This design was run with modified .lib files in place of the original ASAP7 PDK's. Gate delays, capacitances and power were changed (see the excerpt below), so these are not the results of the original ASAP7. The PDK's .lef, .gds and wire RC files are unchanged.

## src/rtl/ram_block_arbiter.sv

```systemverilog
// Round-robin arbiter sharing one RAM port among NREQ block requesters.
// Each grant runs one atomic BLOCK_WORDS burst with ERROR retry and wait timeout.
module ram_block_arbiter #(
  parameter int unsigned NREQ        = 2,
  parameter int unsigned BLOCK_WORDS = 2,
  parameter int unsigned TIMEOUT     = 64,
  parameter int unsigned MAX_RETRY   = 3
) (
  input  logic                       i_clk,
  input  logic                       i_rst,
  input  logic [NREQ-1:0]            i_req_valid,
  input  logic [NREQ-1:0]            i_req_wen,
  input  logic [NREQ*32-1:0]         i_req_addr,
  input  logic [NREQ*32-1:0]         i_req_wdata,
  output logic [NREQ-1:0]            o_grant,
  output logic [((BLOCK_WORDS > 1) ? $clog2(BLOCK_WORDS) : 1)-1:0] o_word_idx,
  output logic [NREQ-1:0]            o_word_ack,
  output logic [31:0]                o_rdata,
  output logic [NREQ-1:0]            o_req_done,
  output logic [NREQ-1:0]            o_req_err,
  output logic                       o_ram_ren,
  output logic                       o_ram_wen,
  output logic [31:0]                o_ram_addr,
  output logic [31:0]                o_ram_store,
  input  logic [31:0]                i_ram_load,
  input  logic [1:0]                 i_ram_state
);

  localparam int unsigned IDX_W  = (BLOCK_WORDS > 1) ? $clog2(BLOCK_WORDS) : 1;
  localparam int unsigned OWN_W  = $clog2(NREQ);
  localparam int unsigned WAIT_W = $clog2(TIMEOUT + 1);
  localparam int unsigned RTY_W  = $clog2(MAX_RETRY + 1);

  localparam logic [IDX_W-1:0]  LAST_IDX  = IDX_W'(BLOCK_WORDS - 1);
  localparam logic [WAIT_W-1:0] WAIT_LIM  = WAIT_W'(TIMEOUT - 1);
  localparam logic [RTY_W-1:0]  RETRY_LIM = RTY_W'(MAX_RETRY);
  localparam logic [NREQ-1:0]   ONE_HOT0  = NREQ'(1);

  localparam logic [1:0] RAM_FREE   = 2'd0;
  localparam logic [1:0] RAM_BUSY   = 2'd1;
  localparam logic [1:0] RAM_ACCESS = 2'd2;
  localparam logic [1:0] RAM_ERROR  = 2'd3;

  typedef enum logic [1:0] {StIdle, StXfer, StDone} state_t;

  state_t             r_state, w_state_next;
  logic [NREQ-1:0]    r_grant, w_grant_next;
  logic [OWN_W-1:0]   r_owner, w_owner_next;
  logic [OWN_W-1:0]   r_last, w_last_next;
  logic [31:0]        r_base, w_base_next;
  logic               r_wen, w_wen_next;
  logic [IDX_W-1:0]   r_idx, w_idx_next;
  logic [WAIT_W-1:0]  r_wait, w_wait_next;
  logic [RTY_W-1:0]   r_retry, w_retry_next;
  logic               r_fin, w_fin_next;

  logic               w_pick_found;
  logic [OWN_W-1:0]   w_pick;
  int unsigned        w_cand;
  logic               w_own_valid;
  logic               w_last_word;
  logic               w_access;
  logic               w_drop;
  logic               w_retry_abort;

  // Scan starts just past the previous owner so every pending requester gets a turn.
  always_comb begin
    w_pick_found = 1'b0;
    w_pick       = '0;
    w_cand       = 0;
    for (int unsigned k = 1; k <= NREQ; k++) begin
      w_cand = (32'(r_last) + k) % NREQ;
      if (!w_pick_found && i_req_valid[w_cand]) begin
        w_pick_found = 1'b1;
        w_pick       = OWN_W'(w_cand);
      end
    end
  end

  assign w_own_valid   = i_req_valid[r_owner];
  assign w_last_word   = (r_idx == LAST_IDX);
  assign w_access      = (i_ram_state == RAM_ACCESS);
  assign w_retry_abort = (r_retry == RETRY_LIM);
  // A requester dropping out loses the burst unless its final word completes this cycle.
  assign w_drop        = !w_own_valid && !(w_access && w_last_word && !w_retry_abort);

  always_comb begin
    w_state_next = r_state;
    w_grant_next = r_grant;
    w_owner_next = r_owner;
    w_last_next  = r_last;
    w_base_next  = r_base;
    w_wen_next   = r_wen;
    w_idx_next   = r_idx;
    w_wait_next  = r_wait;
    w_retry_next = r_retry;
    w_fin_next   = r_fin;
    o_word_ack   = '0;
    o_rdata      = '0;
    o_req_done   = '0;
    o_req_err    = '0;
    o_ram_ren    = 1'b0;
    o_ram_wen    = 1'b0;
    o_ram_addr   = '0;
    o_ram_store  = '0;

    unique case (r_state)
      StIdle: begin
        if (w_pick_found) begin
          w_state_next = StXfer;
          w_grant_next = ONE_HOT0 << w_pick;
          w_owner_next = w_pick;
          w_base_next  = i_req_addr[w_pick*32 +: 32];
          w_wen_next   = i_req_wen[w_pick];
          w_idx_next   = '0;
          w_wait_next  = '0;
          w_retry_next = '0;
          w_fin_next   = 1'b0;
        end
      end

      StXfer: begin
        o_ram_addr  = r_base + 32'({r_idx, 2'b00});
        o_ram_store = i_req_wdata[r_owner*32 +: 32];
        if (w_drop) begin
          w_state_next = StDone;
          w_grant_next = '0;
        end else if (w_retry_abort) begin
          o_req_err    = r_grant;
          w_state_next = StDone;
          w_grant_next = '0;
        end else begin
          o_ram_ren = ~r_wen;
          o_ram_wen = r_wen;
          unique case (i_ram_state)
            RAM_ACCESS: begin
              o_word_ack   = r_grant;
              o_rdata      = i_ram_load;
              w_wait_next  = '0;
              w_retry_next = '0;
              if (w_last_word) begin
                w_fin_next   = 1'b1;
                w_state_next = StDone;
                w_grant_next = '0;
                w_idx_next   = '0;
              end else begin
                w_idx_next = r_idx + 1'b1;
              end
            end
            RAM_ERROR: begin
              w_retry_next = r_retry + 1'b1;
            end
            RAM_FREE, RAM_BUSY: begin
              if (r_wait == WAIT_LIM) begin
                o_req_err    = r_grant;
                w_state_next = StDone;
                w_grant_next = '0;
              end else begin
                w_wait_next = r_wait + 1'b1;
              end
            end
            default: ;
          endcase
        end
      end

      StDone: begin
        // Completion is reported here so it never coincides with the last word_ack.
        if (r_fin) begin
          o_req_done = ONE_HOT0 << r_owner;
        end
        w_last_next  = r_owner;
        w_fin_next   = 1'b0;
        w_idx_next   = '0;
        w_state_next = StIdle;
      end

      default: w_state_next = StIdle;
    endcase
  end

  always_ff @(posedge i_clk or posedge i_rst) begin
    if (i_rst) begin
      r_state <= StIdle;
      r_grant <= '0;
      r_owner <= '0;
      r_last  <= OWN_W'(NREQ - 1);
      r_base  <= '0;
      r_wen   <= 1'b0;
      r_idx   <= '0;
      r_wait  <= '0;
      r_retry <= '0;
      r_fin   <= 1'b0;
    end else begin
      r_state <= w_state_next;
      r_grant <= w_grant_next;
      r_owner <= w_owner_next;
      r_last  <= w_last_next;
      r_base  <= w_base_next;
      r_wen   <= w_wen_next;
      r_idx   <= w_idx_next;
      r_wait  <= w_wait_next;
      r_retry <= w_retry_next;
      r_fin   <= w_fin_next;
    end
  end

  assign o_grant    = r_grant;
  assign o_word_idx = r_idx;

endmodule

```

## config.mk

```make
export PLATFORM = asap7
export DESIGN_NAME = ram_block_arbiter
export DESIGN_NICKNAME = d
export VERILOG_FILES = /design/src/rtl/ram_block_arbiter.sv
export SDC_FILE = /design/constraint.sdc
export NUM_CORES = 1
export LEC_CHECK = 0
export BUFFER_PORTS_ARGS = -buffer_cell BUFx2_ASAP7_75t_R
export CAP_MARGIN = 25
export CORE_MARGIN = 1
export CORE_UTILIZATION = 45
export CORNER = TC
export DETAILED_ROUTE_END_ITERATION = 8
export HOLD_SLACK_MARGIN = 8.0
export MAX_ROUTING_LAYER = M5
export PLACE_DENSITY = 0.79
export SKIP_LAST_GASP = 1
export SYNTH_ARGS = -nofsm -noshare
export SYNTH_HDL_FRONTEND = slang
export SYNTH_SLANG_ARGS = --single-unit
export TC_NLDM_LIB_FILES = /design/modified/asap7sc7p5t_AO_RVT_TT_nldm_211120.lib /design/modified/asap7sc7p5t_INVBUF_RVT_TT_nldm_220122.lib /design/modified/asap7sc7p5t_OA_RVT_TT_nldm_211120.lib /design/modified/asap7sc7p5t_SIMPLE_RVT_TT_nldm_211120.lib /design/modified/asap7sc7p5t_SEQ_RVT_TT_nldm_220123.lib
```

## constraint.sdc

```tcl
# times in ps, capacitances in fF
create_clock -name i_clk -period 441 [get_ports i_clk]
set_input_delay 110.25 -clock i_clk [delete_from_list [all_inputs] [get_ports i_clk]]
set_output_delay 110.25 -clock i_clk [all_outputs]
set_load 3 [all_outputs]
```

## asap7_excerpts/config.mk

```make
# Some lines of asap7/config.mk
# A value set with ?= is a default, which the design's own settings replace.
export DONT_USE_CELLS          = *x1p*_ASAP7* *xp*_ASAP7*
export DONT_USE_CELLS          += SDF* ICG*
export IO_PLACER_H             ?= M4
export IO_PLACER_V             ?= M5
export PLACE_DENSITY ?= 0.60
export MIN_ROUTING_LAYER       ?= M2
export MIN_CLK_ROUTING_LAYER   ?= M4
export MAX_ROUTING_LAYER       ?= M7
```

## asap7_excerpts/tech.lef

```lef
# Some lines of asap7/lef/asap7_tech_1x_201209.lef
LAYER M1
  TYPE ROUTING ;
  DIRECTION VERTICAL ;
  PITCH 0.036 ;
  WIDTH 0.018 ;
END M1
LAYER M2
  TYPE ROUTING ;
  DIRECTION HORIZONTAL ;
  WIDTH 0.018 ;
  PITCH 0.045 0.036 ;
END M2
LAYER M3
  TYPE ROUTING ;
  DIRECTION VERTICAL ;
  PITCH 0.036 ;
  WIDTH 0.018 ;
END M3
LAYER M4
  TYPE ROUTING ;
  DIRECTION HORIZONTAL ;
  PITCH 0.048 ;
  WIDTH 0.024 ;
END M4
LAYER M5
  TYPE ROUTING ;
  DIRECTION VERTICAL ;
  PITCH 0.048 ;
  WIDTH 0.024 ;
END M5
LAYER M6
  TYPE ROUTING ;
  DIRECTION HORIZONTAL ;
  PITCH 0.064 ;
  WIDTH 0.032 ;
END M6
LAYER M7
  TYPE ROUTING ;
  DIRECTION VERTICAL ;
  PITCH 0.064 ;
  WIDTH 0.032 ;
  TYPE ROUTING ;
  DIRECTION VERTICAL ;
END M7
# Some lines of asap7/lef/asap7sc7p5t_28_R_1x_220121a.lef
SITE asap7sc7p5t
  CLASS CORE ;
  SIZE 0.054 BY 0.270 ;
END asap7sc7p5t
```

## asap7_excerpts/setRC.tcl

```tcl
# Some lines of asap7/setRC.tcl
# Resistance in kohm and capacitance in fF, per um of wire. Final timing uses extracted values instead.
set_layer_rc -layer M2 -resistance 4.62311E-02 -capacitance 1.84542E-01
set_layer_rc -layer M3 -resistance 3.63251E-02 -capacitance 1.53955E-01
set_layer_rc -layer M4 -resistance 2.03083E-02 -capacitance 1.89434E-01
set_layer_rc -layer M5 -resistance 1.93005E-02 -capacitance 1.71593E-01
set_layer_rc -layer M6 -resistance 1.18619E-02 -capacitance 1.76146E-01
set_layer_rc -layer M7 -resistance 1.25311E-02 -capacitance 1.47030E-01
set_wire_rc -signal -resistance 3.23151E-02 -capacitance 1.73323E-01
set_wire_rc -clock -resistance 5.13971E-02 -capacitance 1.44549E-01
```

## asap7_excerpts/modified/cells.lib

```liberty
/* Modified .lib (not the original ASAP7 values) */
/* An excerpt, not the whole library; the values are the modified ones that the flow read. Cells:
   for some kinds of gate, the type with the most instances after synthesis (run 1). Some cells of
   the worst setup path after layout (run 1) are included. Delay tables are given for some arcs of
   that path, cut to the rows and columns near its slews and loads. Further tables are examples,
   with their first few index points only. Units and nominal conditions, the same in each file, are
   given once. Other cells, attributes and tables are omitted. */
/* /design/modified/asap7sc7p5t_AO_RVT_TT_nldm_211120.lib (modified) */
library (asap7sc7p5t_AO_RVT_TT_nldm_211120) {
  delay_model : table_lookup;
  capacitive_load_unit (1,ff);
  leakage_power_unit : "1pW";
  time_unit : "1ps";
  voltage_unit : "1V";
  input_threshold_pct_fall : 50;
  input_threshold_pct_rise : 50;
  nom_voltage : 0.7;
  output_threshold_pct_fall : 50;
  output_threshold_pct_rise : 50;
  slew_lower_threshold_pct_fall : 10;
  slew_lower_threshold_pct_rise : 10;
  slew_upper_threshold_pct_fall : 90;
  slew_upper_threshold_pct_rise : 90;
  lu_table_template (delay_template_7x7_x1) {
    variable_1 : input_net_transition;
    variable_2 : total_output_net_capacitance;
  }
  cell (AO21x1_ASAP7_75t_R) {
    area : 0.08748;
    leakage_power () {
      value : 201.413;
    }
    pin (Y) {
      direction : output;
      function : "(A1 * A2) + (B)";
      timing () {
        related_pin : "A1";
        timing_sense : positive_unate;
        timing_type : combinational;
        cell_rise (delay_template_7x7_x1) {
          index_1 ("5, 10, 20");
          index_2 ("0.72, 1.44, 2.88");
          values ( \
            "13.7994, 16.5078, 21.4294", \
            "14.7163, 17.4234, 22.3405", \
            "16.4006, 19.1106, 24.0376" \
          );
        }
      }
    }
    pin (A1) {
      direction : input;
      capacitance : 0.561585;
    }
    pin (A2) {
      direction : input;
      capacitance : 0.57572;
    }
    pin (B) {
      direction : input;
      capacitance : 0.576444;
    }
  }
}
/* /design/modified/asap7sc7p5t_INVBUF_RVT_TT_nldm_220122.lib (modified) */
library (asap7sc7p5t_INVBUF_RVT_TT_nldm_211120) {
  lu_table_template (delay_template_7x7_x1) {
    variable_1 : input_net_transition;
    variable_2 : total_output_net_capacitance;
  }
  cell (BUFx2_ASAP7_75t_R) {
    area : 0.0729;
    leakage_power () {
      value : 255.117;
    }
    pin (Y) {
      direction : output;
      function : "A";
    }
    pin (A) {
      direction : input;
      capacitance : 0.523593;
    }
  }
  cell (BUFx6f_ASAP7_75t_R) {
    area : 0.1458;
    pin (Y) {
      direction : output;
      function : "A";
      timing () {
        related_pin : "A";
        timing_sense : positive_unate;
        timing_type : combinational;
        cell_fall (delay_template_7x7_x1) {
          index_1 ("10, 20");
          index_2 ("5.76, 11.52, 23.04");
          values ( \
            "13.1579, 15.6444, 20.0806", \
            "15.4961, 17.9828, 22.4085" \
          );
        }
      }
    }
    pin (A) {
      direction : input;
      capacitance : 1.17881;
    }
  }
  cell (INVx1_ASAP7_75t_R) {
    area : 0.04374;
    leakage_power () {
      value : 109.48;
    }
    pin (Y) {
      direction : output;
      function : "!A";
      timing () {
        related_pin : "A";
        timing_sense : negative_unate;
        timing_type : combinational;
        cell_rise (delay_template_7x7_x1) {
          index_1 ("5, 10, 20");
          index_2 ("0.72, 1.44");
          values ( \
            "8.15044, 11.6127", \
            "10.2652, 13.7068", \
            "13.68, 18.0169" \
          );
        }
      }
    }
    pin (A) {
      direction : input;
      capacitance : 0.818305;
    }
  }
}
/* /design/modified/asap7sc7p5t_OA_RVT_TT_nldm_211120.lib (modified) */
library (asap7sc7p5t_OA_RVT_TT_nldm_211120) {
  lu_table_template (delay_template_7x7_x1) {
    variable_1 : input_net_transition;
    variable_2 : total_output_net_capacitance;
  }
  cell (OA211x2_ASAP7_75t_R) {
    area : 0.11664;
    leakage_power () {
      value : 351.75;
    }
    pin (Y) {
      direction : output;
      function : "(A1 * B * C) + (A2 * B * C)";
      timing () {
        related_pin : "A1";
        timing_sense : positive_unate;
        timing_type : combinational;
        cell_rise (delay_template_7x7_x1) {
          index_1 ("5, 10, 20");
          index_2 ("1.44, 2.88");
          values ( \
            "29.6961, 34.4221", \
            "31.2866, 36.0185", \
            "34.7804, 39.4952" \
          );
        }
      }
    }
    pin (A1) {
      direction : input;
      capacitance : 0.419759;
    }
    pin (A2) {
      direction : input;
      capacitance : 0.444541;
    }
    pin (B) {
      direction : input;
      capacitance : 0.338678;
    }
    pin (C) {
      direction : input;
      capacitance : 0.34783;
    }
  }
}
/* /design/modified/asap7sc7p5t_SIMPLE_RVT_TT_nldm_211120.lib (modified) */
library (asap7sc7p5t_SIMPLE_RVT_TT_nldm_211120) {
  lu_table_template (delay_template_7x7_x1) {
    variable_1 : input_net_transition;
    variable_2 : total_output_net_capacitance;
  }
  power_lut_template (power_template_7x7_x1) {
    variable_1 : input_transition_time;
    variable_2 : total_output_net_capacitance;
  }
  cell (AND2x2_ASAP7_75t_R) {
    area : 0.08748;
    leakage_power () {
      value : 199.215;
    }
    pin (Y) {
      direction : output;
      function : "(A * B)";
      internal_power () {
        related_pin : "B";
        rise_power (power_template_7x7_x1) {
          index_1 ("5, 10, 20");
          index_2 ("1.44, 2.88");
          values ( \
            "0.129572, 0.135438", \
            "0.127069, 0.132871", \
            "0.122561, 0.125928" \
          );
        }
      }
    }
    pin (A) {
      direction : input;
      capacitance : 0.584824;
    }
    pin (B) {
      direction : input;
      capacitance : 0.63685;
    }
  }
  cell (AND3x1_ASAP7_75t_R) {
    area : 0.08748;
    pin (Y) {
      direction : output;
      function : "(A * B * C)";
      timing () {
        related_pin : "B";
        timing_sense : positive_unate;
        timing_type : combinational;
        cell_fall (delay_template_7x7_x1) {
          index_1 ("5, 10, 20");
          index_2 ("0.72, 1.44, 2.88");
          values ( \
            "11.1815, 13.2321, 16.9905", \
            "12.5973, 14.6564, 18.4201", \
            "15.2139, 17.2776, 21.0468" \
          );
        }
      }
    }
    pin (A) {
      direction : input;
      capacitance : 0.713604;
    }
    pin (B) {
      direction : input;
      capacitance : 0.669148;
    }
    pin (C) {
      direction : input;
      capacitance : 0.668271;
    }
  }
  cell (NAND2x1_ASAP7_75t_R) {
    area : 0.08748;
    leakage_power () {
      value : 176.997;
    }
    pin (Y) {
      direction : output;
      function : "(!A) + (!B)";
      timing () {
        related_pin : "A";
        timing_sense : negative_unate;
        timing_type : combinational;
        cell_rise (delay_template_7x7_x1) {
          index_1 ("5, 10");
          index_2 ("0.72, 1.44, 2.88");
          values ( \
            "9.02808, 11.6069, 16.6368", \
            "10.5205, 13.184, 18.1971" \
          );
        }
      }
      internal_power () {
        related_pin : "B";
        rise_power (power_template_7x7_x1) {
          index_1 ("5, 10");
          index_2 ("0.72, 1.44, 2.88");
          values ( \
            "0.118276, 0.122981, 0.126792", \
            "0.113623, 0.117309, 0.121573" \
          );
        }
      }
    }
    pin (A) {
      direction : input;
      capacitance : 1.0694;
    }
    pin (B) {
      direction : input;
      capacitance : 1.06956;
    }
  }
  cell (NOR2x1_ASAP7_75t_R) {
    area : 0.08748;
    leakage_power () {
      value : 202.695;
    }
    pin (Y) {
      direction : output;
      function : "(!A * !B)";
      timing () {
        related_pin : "A";
        timing_sense : negative_unate;
        timing_type : combinational;
        cell_rise (delay_template_7x7_x1) {
          index_1 ("5, 10");
          index_2 ("0.72, 1.44");
          values ( \
            "9.4011, 12.243", \
            "10.9242, 13.7885" \
          );
        }
      }
    }
    pin (A) {
      direction : input;
      capacitance : 0.89121;
    }
    pin (B) {
      direction : input;
      capacitance : 0.90529;
    }
  }
  cell (OR3x1_ASAP7_75t_R) {
    area : 0.08748;
    leakage_power () {
      value : 133.362;
    }
    pin (Y) {
      direction : output;
      function : "(A) + (B) + (C)";
    }
    pin (A) {
      direction : input;
      capacitance : 0.745301;
    }
    pin (B) {
      direction : input;
      capacitance : 0.696858;
    }
    pin (C) {
      direction : input;
      capacitance : 0.697218;
    }
  }
  cell (OR4x2_ASAP7_75t_R) {
    area : 0.11664;
    pin (Y) {
      direction : output;
      function : "(A) + (B) + (C) + (D)";
      timing () {
        related_pin : "C";
        timing_sense : positive_unate;
        timing_type : combinational;
        cell_fall (delay_template_7x7_x1) {
          index_1 ("5, 10, 20, 40");
          index_2 ("1.44, 2.88, 5.76, 11.52");
          values ( \
            "45.6361, 50.4384, 58.0155, 70.227", \
            "46.763, 51.5717, 59.1154, 71.3482", \
            "48.8038, 53.5987, 61.1683, 73.4044", \
            "52.7277, 57.527, 65.0786, 77.3273" \
          );
        }
      }
    }
    pin (A) {
      direction : input;
      capacitance : 0.748758;
    }
    pin (B) {
      direction : input;
      capacitance : 0.694987;
    }
    pin (C) {
      direction : input;
      capacitance : 0.690888;
    }
    pin (D) {
      direction : input;
      capacitance : 0.71283;
    }
  }
  cell (TIEHIx1_ASAP7_75t_R) {
    area : 0.04374;
    leakage_power () {
      value : 1.84135;
    }
    pin (H) {
      direction : output;
      function : "1";
    }
  }
  cell (XOR2x2_ASAP7_75t_R) {
    area : 0.16038;
    leakage_power () {
      value : 579.094;
    }
    pin (Y) {
      direction : output;
      function : "(A * !B) + (!A * B)";
      timing () {
        related_pin : "A";
        timing_sense : positive_unate;
        timing_type : combinational;
        when : "!B";
        cell_rise (delay_template_7x7_x1) {
          index_1 ("5, 10");
          index_2 ("1.44, 2.88, 5.76");
          values ( \
            "20.6056, 24.1002, 30.0894", \
            "21.6847, 25.1769, 31.166" \
          );
        }
      }
    }
    pin (A) {
      direction : input;
      capacitance : 1.22471;
    }
    pin (B) {
      direction : input;
      capacitance : 1.2928;
    }
  }
}
/* /design/modified/asap7sc7p5t_SEQ_RVT_TT_nldm_220123.lib (modified) */
library (asap7sc7p5t_SEQ_RVT_TT_nldm_220123) {
  lu_table_template (delay_template_7x7) {
    variable_1 : input_net_transition;
    variable_2 : total_output_net_capacitance;
  }
  power_lut_template (passive_power_template_7x1) {
    variable_1 : input_transition_time;
  }
  cell (DFFASRHQNx1_ASAP7_75t_R) {
    area : 0.37908;
    leakage_power () {
      value : 776.213;
    }
    pin (QN) {
      direction : output;
      function : "IQN";
      timing () {
        related_pin : "CLK";
        timing_sense : non_unate;
        timing_type : rising_edge;
        cell_fall (delay_template_7x7) {
          index_1 ("10, 20");
          index_2 ("1.44, 2.88");
          values ( \
            "49.0835, 56.5352", \
            "51.8379, 59.2911" \
          );
        }
      }
    }
    pin (CLK) {
      direction : input;
      capacitance : 0.430496;
      internal_power () {
        when : "(!D * !RESETN * !SETN * !QN)";
        rise_power (passive_power_template_7x1) {
          index_1 ("5, 10");
          values ( \
            "0.170889, 0.169029" \
          );
        }
      }
    }
    pin (D) {
      direction : input;
      capacitance : 0.522361;
    }
    pin (RESETN) {
      direction : input;
      capacitance : 0.688005;
    }
    pin (SETN) {
      direction : input;
      capacitance : 1.00389;
    }
    ff (IQN,IQNN) {
      clear : "!SETN";
      clocked_on : "CLK";
      next_state : "!D";
      preset : "!RESETN";
    }
  }
}
```

Results with the modified .lib:
; The excerpt's cells in the synthesized netlist (run 1)
[synth_cell_usage]
columns = lib_cell, count, area_um2
row1 = AND2x2, 74, 6.474
row2 = AND3x1, 62, 5.424
row3 = INVx1, 56, 2.449
row4 = NAND2x1, 53, 4.636
row5 = DFFASRHQNx1, 50, 18.954
row6 = AO21x1, 44, 3.849
row7 = BUFx2, 41, 2.989
row8 = OA211x2, 35, 4.082
row9 = NOR2x1, 13, 1.137
row10 = OR3x1, 12, 1.050
row11 = OR4x2, 6, 0.700
row12 = XOR2x2, 4, 0.642
row13 = BUFx6f, 3, 0.437
row14 = TIEHIx1, 1, 0.044
row15 = other types (24), 106, 12.320
row16 = total, 560, 65.187

; Cell delays on the worst setup path of the routed design (run 1)
; With extracted wires. A load is pins plus wire; the timer also models wire resistance, so a delay can differ from the table's value at that load.
[layout_path_start]
kind = register -> output
launch_clock_arrival_ps = 36.9
[layout_arcs]
columns = lib_cell, pins, edges, input_wire_delay_ps, input_slew_ps, fanout, load_fF, arc_delay_ps, t_out_ps
row1 = DFFASRHQNx1, CLK->QN, rise->fall, 0.0, 17.7, 2, 1.98, 53.9, 90.8
row2 = OR5x2, E->Y, fall->fall, 0.2, 26.5, 2, 1.80, 62.2, 153.3
row3 = OR4x2, C->Y, fall->fall, 0.2, 21.5, 1, 1.22, 48.3, 201.8
row4 = BUFx6f, A->Y, fall->fall, 0.1, 16.6, 7, 6.68, 14.8, 216.6
row5 = OR4x2, C->Y, fall->fall, 0.6, 8.9, 4, 3.34, 52.4, 269.7
row6 = OR3x1, B->Y, fall->fall, 0.3, 25.9, 1, 0.89, 33.8, 303.7
row7 = AND3x1, B->Y, fall->fall, 0.1, 14.1, 1, 0.70, 13.6, 317.4
row8 = BUFx3, A->Y, fall->fall, 0.1, 7.3, 1, 3.60, 13.3, 330.8
[layout_path_end]
t_arrival_ps = 331.4
required_ps = 330.7
slack_ps = -0.6

Results with the modified .lib:
==> flow_metrics.py, run 1 <==
metrics = {
    "cts": {
        "cts_buffers": 5,
        "cts_tree": "done",
        "clk_latency_ps": 38,
        "clk_pin_slew_ps": 18,
        "ctsHoldBuffers": 0,
        "cts-htree-levels": 2,
        "root_buffer": "BUFx4",
        "cts.sinks": 50,
        "clock_path_buffers": 2,
    },
    "pwr": {
        "p_leak_uw": 0.140,
        "ir_worst_vdd_uv": 3230,
        "p_per_area_nw_per_um2": 10500,
    },
    "global_route": {
        "grt-ovfl-total": 0,
        "grt_pass1_wl_um": 2990,
        "grt_max_degree": 67,
        "grtUsageTotal_pct": 15.0,
        "grt_pass1_vias": 6144,
    },
    "placed_design": {
        "dpl_cell_area_um2": 88.1,
        "io_buffer_count": 274,
        "gp_congestion": 0.710,
        "hpwl_um": 1560,
    },
    "detailed_routing": {
        "dr_total_vias": 6429,
        "m2_length_um": 620,
        "drt-vias-per-instance": 6.65,
        "wl_m3_um": 897,
        "routed_wl_um": 1900,
        "drc": 0,
        "drtAntennaViolNets": 0,
        "dr.pass1.iters": 4,
        "drtIter0Drc": 265,
        "m4_length_um": 292,
        "post_drt_wl_per_cell_um": 1.96,
    },
    "synth": {
        "ys.flop_type": "DFFASRHQNx1",
        "yosysUniqueCellTypes": 38,
        "yosysTopAreaCell": "DFFASRHQNx1",
        "syn_area_per_cell_um2": 0.116,
        "ys_top_cells_by_area": "DFFASRHQNx1 (29%), AND2x2 (9.9%), AND3x1 (8.3%)",
        "synthTopCellsByCount": "AND2x2 (74), AND3x1 (62), INVx1 (56)",
        "netlist.area_leader.share_pct": 29.1,
        "netlist_instances": 560,
        "ys.warnings.count": 1,
        "synth_most_common_cell": "AND2x2",
        "yosysSeqAreaShare_pct": 29.1,
        "ys_seq_elements": 50,
        "synth_area_um2": 65.2,
        "ys_async_sr_fraction_pct": 100,
    },
    "floorplanning": {
        "die_h_um": 14.0,
        "ios": 275,
        "die_area_um2": 197,
        "die_x_um": 14.0,
        "start_util_pct": 45.8,
        "coreArea_um2": 142,
        "rows": 44,
    },
    "worst_setup_path": {
        "crit_fanout": 7,
        "cp_top_family": "simple AND/OR/NAND/NOR gates",
        "r2r_slack_ps": 130,
        "worstSetupPathType": "reg -> out",
        "cpMaxStageDelayCell": "OR5x2",
        "reg2reg_depth": 5,
        "r2r_end": "r_wait[5]",
        "path_common_cell": "OR4x2",
        "rr_startpoint": "r_state[1]",
        "worstPathRequired_ps": 331,
        "slowest_delay_ps": 62,
        "start_kind": "register",
        "arrival_ps": 331,
        "crit_chain": "OR5x2 > OR4x2 > BUFx6f > OR4x2 > OR3x1 > AND3x1 > BUFx3",
        "crit_path_end_kind": "primary output",
        "startpoint": "o_word_idx",
        "crit_buf_inv": 2,
    },
    "timing": {
        "setup-violations-final": 2,
        "worst_pin_slew_ps": 132,
        "setup_tns_ps": -0.889,
        "min_period_ps": 442,
        "slew_viol_final": 0,
        "timing.final.crit_share_pct": 100,
        "clock_skew_ps": 2.45,
        "slew_headroom_pct": 58.7,
        "clock.fmax_mhz": 2260,
        "rsz0062_at_grt": "yes",
        "finalHoldViolations": 0,
        "worst_hold_slack_ps": 47.4,
        "fin_ws_ps": -0.630,
    },
    "status": {
        "violations": "negative setup slack",
        "outcome": "finished, violations left",
    },
    "cells_and_area": {
        "fin_util_pct": 63.5,
        "area_delta_synth_final_pct": 38.7,
        "nets": 1046,
        "diodes": 0,
        "design_area_um2": 90.4,
        "drive_above_1_share_pct": 52.2,
    },
    "worst_hold_path": {
        "hp-start": "r_base[1]",
        "hold_end": "r_base[1]",
        "whs_path_depth": 1,
        "hp-class": "reg -> reg",
    },
    "run": {
        "cap_violations": 0,
    },
}
flip-flops by register name, summed over array words and instances, names as in the netlist:
name and flops:
r_last 1, r_state 2, r_owner 1, r_wait 7, r_wen 1, o_grant 2
r_fin 1, r_base 32, r_retry 2, o_word_idx 1
power by group:
| group | switching (uW) | leakage [uW] | internal, uW |
|---|---|---|---|
| Combinational | 407 | 0.115 | 260 |
| Sequential | 83.5 | 0.0235 | 137 |
| Clock | 42.8 | 0.00150 | 15.7 |
how the worst max path moves through the flow:
stage | slack (ps) | cells after the start | to
after floorplan | 27 | 6 | o_ram_addr[28]
after global placement | 20 | 6 | o_ram_addr[24]
after detailed placement | 16 | 6 | o_ram_addr[24]
after CTS | 0.6 | 7 | o_ram_addr[24]
after global routing | -7 | 7 | o_ram_addr[24]
final | -0.6 | 7 | o_ram_addr[31]
logic make-up after synthesis:
family                    Yosys count  share of synthesized area [%]
AOI/OAI and AO/OA                 148                           25.0
xor gates and xnor gates            5                           1.23
buffers and inverters             104                           9.68
DFF                                50                           29.1
other                               1                         0.0671
and+or+nand+nor                   252                           34.9
cells in the final DEF (no fill, tap or decap), types with 3 or more instances in the layout:
master	instances
AND2x2	74
AND3x1	62
AND4x1	4
AO21x1	44
AO221x1	3
AO32x1	4
AOI21x1	41
BUFx2	265
BUFx3	38
BUFx4	5
BUFx6f	7
DFFASRHQNx1	50
INVx1	55
INVx2	3
NAND2x1	53
NOR2x1	13
OA211x2	35
OA21x2	4
OAI21x1	12
OR2x2	7
OR3x1	12
OR4x1	10
OR4x2	6
TIEHIx1	50
XOR2x2	4
repair_timing:
item,4_1_cts,5_1_grt
setup endpoints to repair,14,10
gates resized for setup,1,11
setup buffers,11,3
pin swaps,9,13
layout make-up:
type                       instances  area, um^2
inverter                          56        2.46
clock inverter                     3       0.190
multi-input combinational        405        39.9
tap                               88        2.57
timing repair buffer             310        23.7
clock buffer                       5       0.510
fill                             769        52.0
tie                               50        2.19
sequential                        50        19.0
layer usage:
layer / global-route usage (%) / share of wire [%] / vias up
M4: 4.19 / 15 / 108
M5: 3.29 / 4.6 / 0
M3: 23.7 / 47 / 540
M6: - / 0 / 0
M7: - / 0 / -
M1: - / - / 2497
M2: 24.9 / 33 / 3284
stage by stage:
| stage | cells | setup WS [ps] | power (uW) |
|---|---|---|---|
| 6_report | 967 | -0.630 | 947 |
| 4_1_cts | 964 | 0.637 | 943 |
| 2_1_floorplan | 609 | 27.4 | 741 |
| 5_1_grt | 967 | -6.87 | 989 |
| 3_3_place_gp | 945 | 20.3 | 867 |
| 3_5_place_dp | 945 | 16.1 | 879 |
Power figures use the tool's default switching activity.
==> inputs of run 2 (changes only) <==
==> constraint.sdc (replaced) <==
# times in ps, capacitances in fF
create_clock -name i_clk -period 441 [get_ports i_clk]
set_input_delay 110.25 -clock i_clk [delete_from_list [all_inputs] [get_ports i_clk]]
set_output_delay 110.25 -clock i_clk [all_outputs]
set_load 1 [all_outputs]
Results with the modified .lib:
==> flow_metrics.py, run 2 (synthesized netlist as in run 1, its figures left out) <==
metrics = {
    "timing": {
        "worst_hold_slack_ps": 47.7,
        "fin_ws_ps": 3.88,
        "finalHoldViolations": 0,
        "timing.final.crit_share_pct": 99.1,
        "min_period_ps": 437,
        "clock_skew_ps": 2.37,
        "setup-violations-final": 0,
        "worst_pin_slew_ps": 118,
        "rsz0062_at_grt": "yes",
        "slew_viol_final": 0,
        "setup_tns_ps": 0,
        "clock.fmax_mhz": 2290,
        "slew_headroom_pct": 63.2,
    },
    "detailed_routing": {
        "drt-vias-per-instance": 6.58,
        "drtAntennaViolNets": 0,
        "drc": 0,
        "dr.pass1.iters": 4,
        "wl_m3_um": 854,
        "post_drt_wl_per_cell_um": 1.94,
        "routed_wl_um": 1860,
        "m4_length_um": 263,
        "drtIter0Drc": 236,
        "dr_total_vias": 6299,
        "m2_length_um": 650,
    },
    "floorplanning": {
        "die_h_um": 14.0,
        "start_util_pct": 45.8,
        "ios": 275,
        "die_area_um2": 197,
        "die_x_um": 14.0,
        "rows": 44,
        "coreArea_um2": 142,
    },
    "worst_setup_path": {
        "cpMaxStageDelayCell": "OR5x2",
        "crit_fanout": 8,
        "slowest_delay_ps": 62,
        "r2r_end": "r_wait[5]",
        "crit_buf_inv": 2,
        "r2r_slack_ps": 135,
        "crit_chain": "OR5x2 > OR4x2 > BUFx6f > OR4x2 > OR3x1 > AND3x1 > BUFx3",
        "path_common_cell": "OR4x2",
        "crit_path_end_kind": "primary output",
        "start_kind": "register",
        "startpoint": "r_base[2]",
        "cp_top_family": "simple AND/OR/NAND/NOR gates",
        "rr_startpoint": "r_state[1]",
        "reg2reg_depth": 5,
        "worstPathRequired_ps": 331,
        "worstSetupPathType": "reg -> out",
        "arrival_ps": 327,
    },
    "cts": {
        "root_buffer": "BUFx4",
        "clock_path_buffers": 2,
        "cts_buffers": 5,
        "clk_pin_slew_ps": 18,
        "ctsHoldBuffers": 0,
        "clk_latency_ps": 37,
        "cts_tree": "done",
        "cts.sinks": 50,
        "cts-htree-levels": 2,
    },
    "global_route": {
        "grt_max_degree": 69,
        "grt-ovfl-total": 0,
        "grt_pass1_vias": 5821,
        "grtUsageTotal_pct": 14.6,
        "grt_pass1_wl_um": 2880,
    },
    "status": {
        "outcome": "finished clean",
    },
    "cells_and_area": {
        "diodes": 0,
        "fin_util_pct": 62.9,
        "drive_above_1_share_pct": 51.7,
        "nets": 1037,
        "regMostFlops": "r_base",
        "area_delta_synth_final_pct": 37.5,
        "top_regs": "r_base (32), r_wait (7)",
        "layout_commonest_cell": "BUFx2",
        "layout_common_cells": "BUFx2 (272), AND2x2 (74), AND3x1 (62)",
        "largest_reg_flops": 32,
    },
    "placed_design": {
        "pre_cts_slack_ps": 19.8,
        "io_buffer_count": 274,
        "hpwl_um": 1520,
        "gp_congestion": 0.706,
    },
    "pwr": {
        "ir_worst_vdd_uv": 2860,
        "p_per_area_nw_per_um2": 9840,
        "fin_total_pwr_uw": 882,
        "p_leak_uw": 0.136,
    },
    "worst_hold_path": {
        "hp-class": "reg -> reg",
        "whs_path_depth": 1,
        "hp-start": "r_base[1]",
        "hold_end": "r_base[1]",
    },
    "run": {
        "cap_violations": 0,
    },
}
## run 2: metal layers
metal / vias to the layer above / part of all wire, % / global-route usage [%]
M1: 2479 / - / -
M2: 3193 / 35 / 25.5
M3: 522 / 46 / 22.3
M4: 105 / 14 / 3.50
M5: 0 / 5.0 / 3.33
M6: 0 / 0 / -
M7: - / 0 / -
## run 2: area by class of cell
cell class,instances,area (um^2)
multi-input combinational,405,39.9
clock buffer,7,0.919
sequential,50,19.0
tap,88,2.57
clock inverter,1,0.0583
tie,50,2.19
fill,755,52.8
inverter,56,2.46
timing repair buffer,301,22.6
## run 2: worst max path at each step
stage                      to  cells past startpoint  slack (ps)
2_1_floorplan  o_ram_addr[24]                      5          31
3_3_place_gp   o_ram_addr[24]                      6          23
3_5_place_dp   o_ram_addr[24]                      6          20
4_1_cts        o_ram_addr[18]                      7           2
5_1_grt        o_ram_addr[31]                      7          -1
6_report       o_ram_addr[31]                      7           4
## run 2: what timing repair did
item / in CTS / in global routing
pin swaps: 5 / 12
gates cloned: 0 / 0
endpoints found under the setup margin: 11 / 6
setup buffers: 8 / 1
gates resized for setup: 0 / 2
## run 2: where the power goes
part / total [uW] / switching [uW] / internal, uW
clock network: 68.4 / 41.3 / 27.1
registers: 220 / 83.5 / 137
logic: 593 / 341 / 253
## run 2: stage by stage
| step | cells | instance area [um^2] |
|---|---|---|
| 2_1_floorplan | 609 | 67.3 |
| 3_3_place_gp | 941 | 87.8 |
| 3_5_place_dp | 941 | 87.8 |
| 4_1_cts | 957 | 89.5 |
| 5_1_grt | 958 | 89.6 |
| 6_report | 958 | 89.6 |
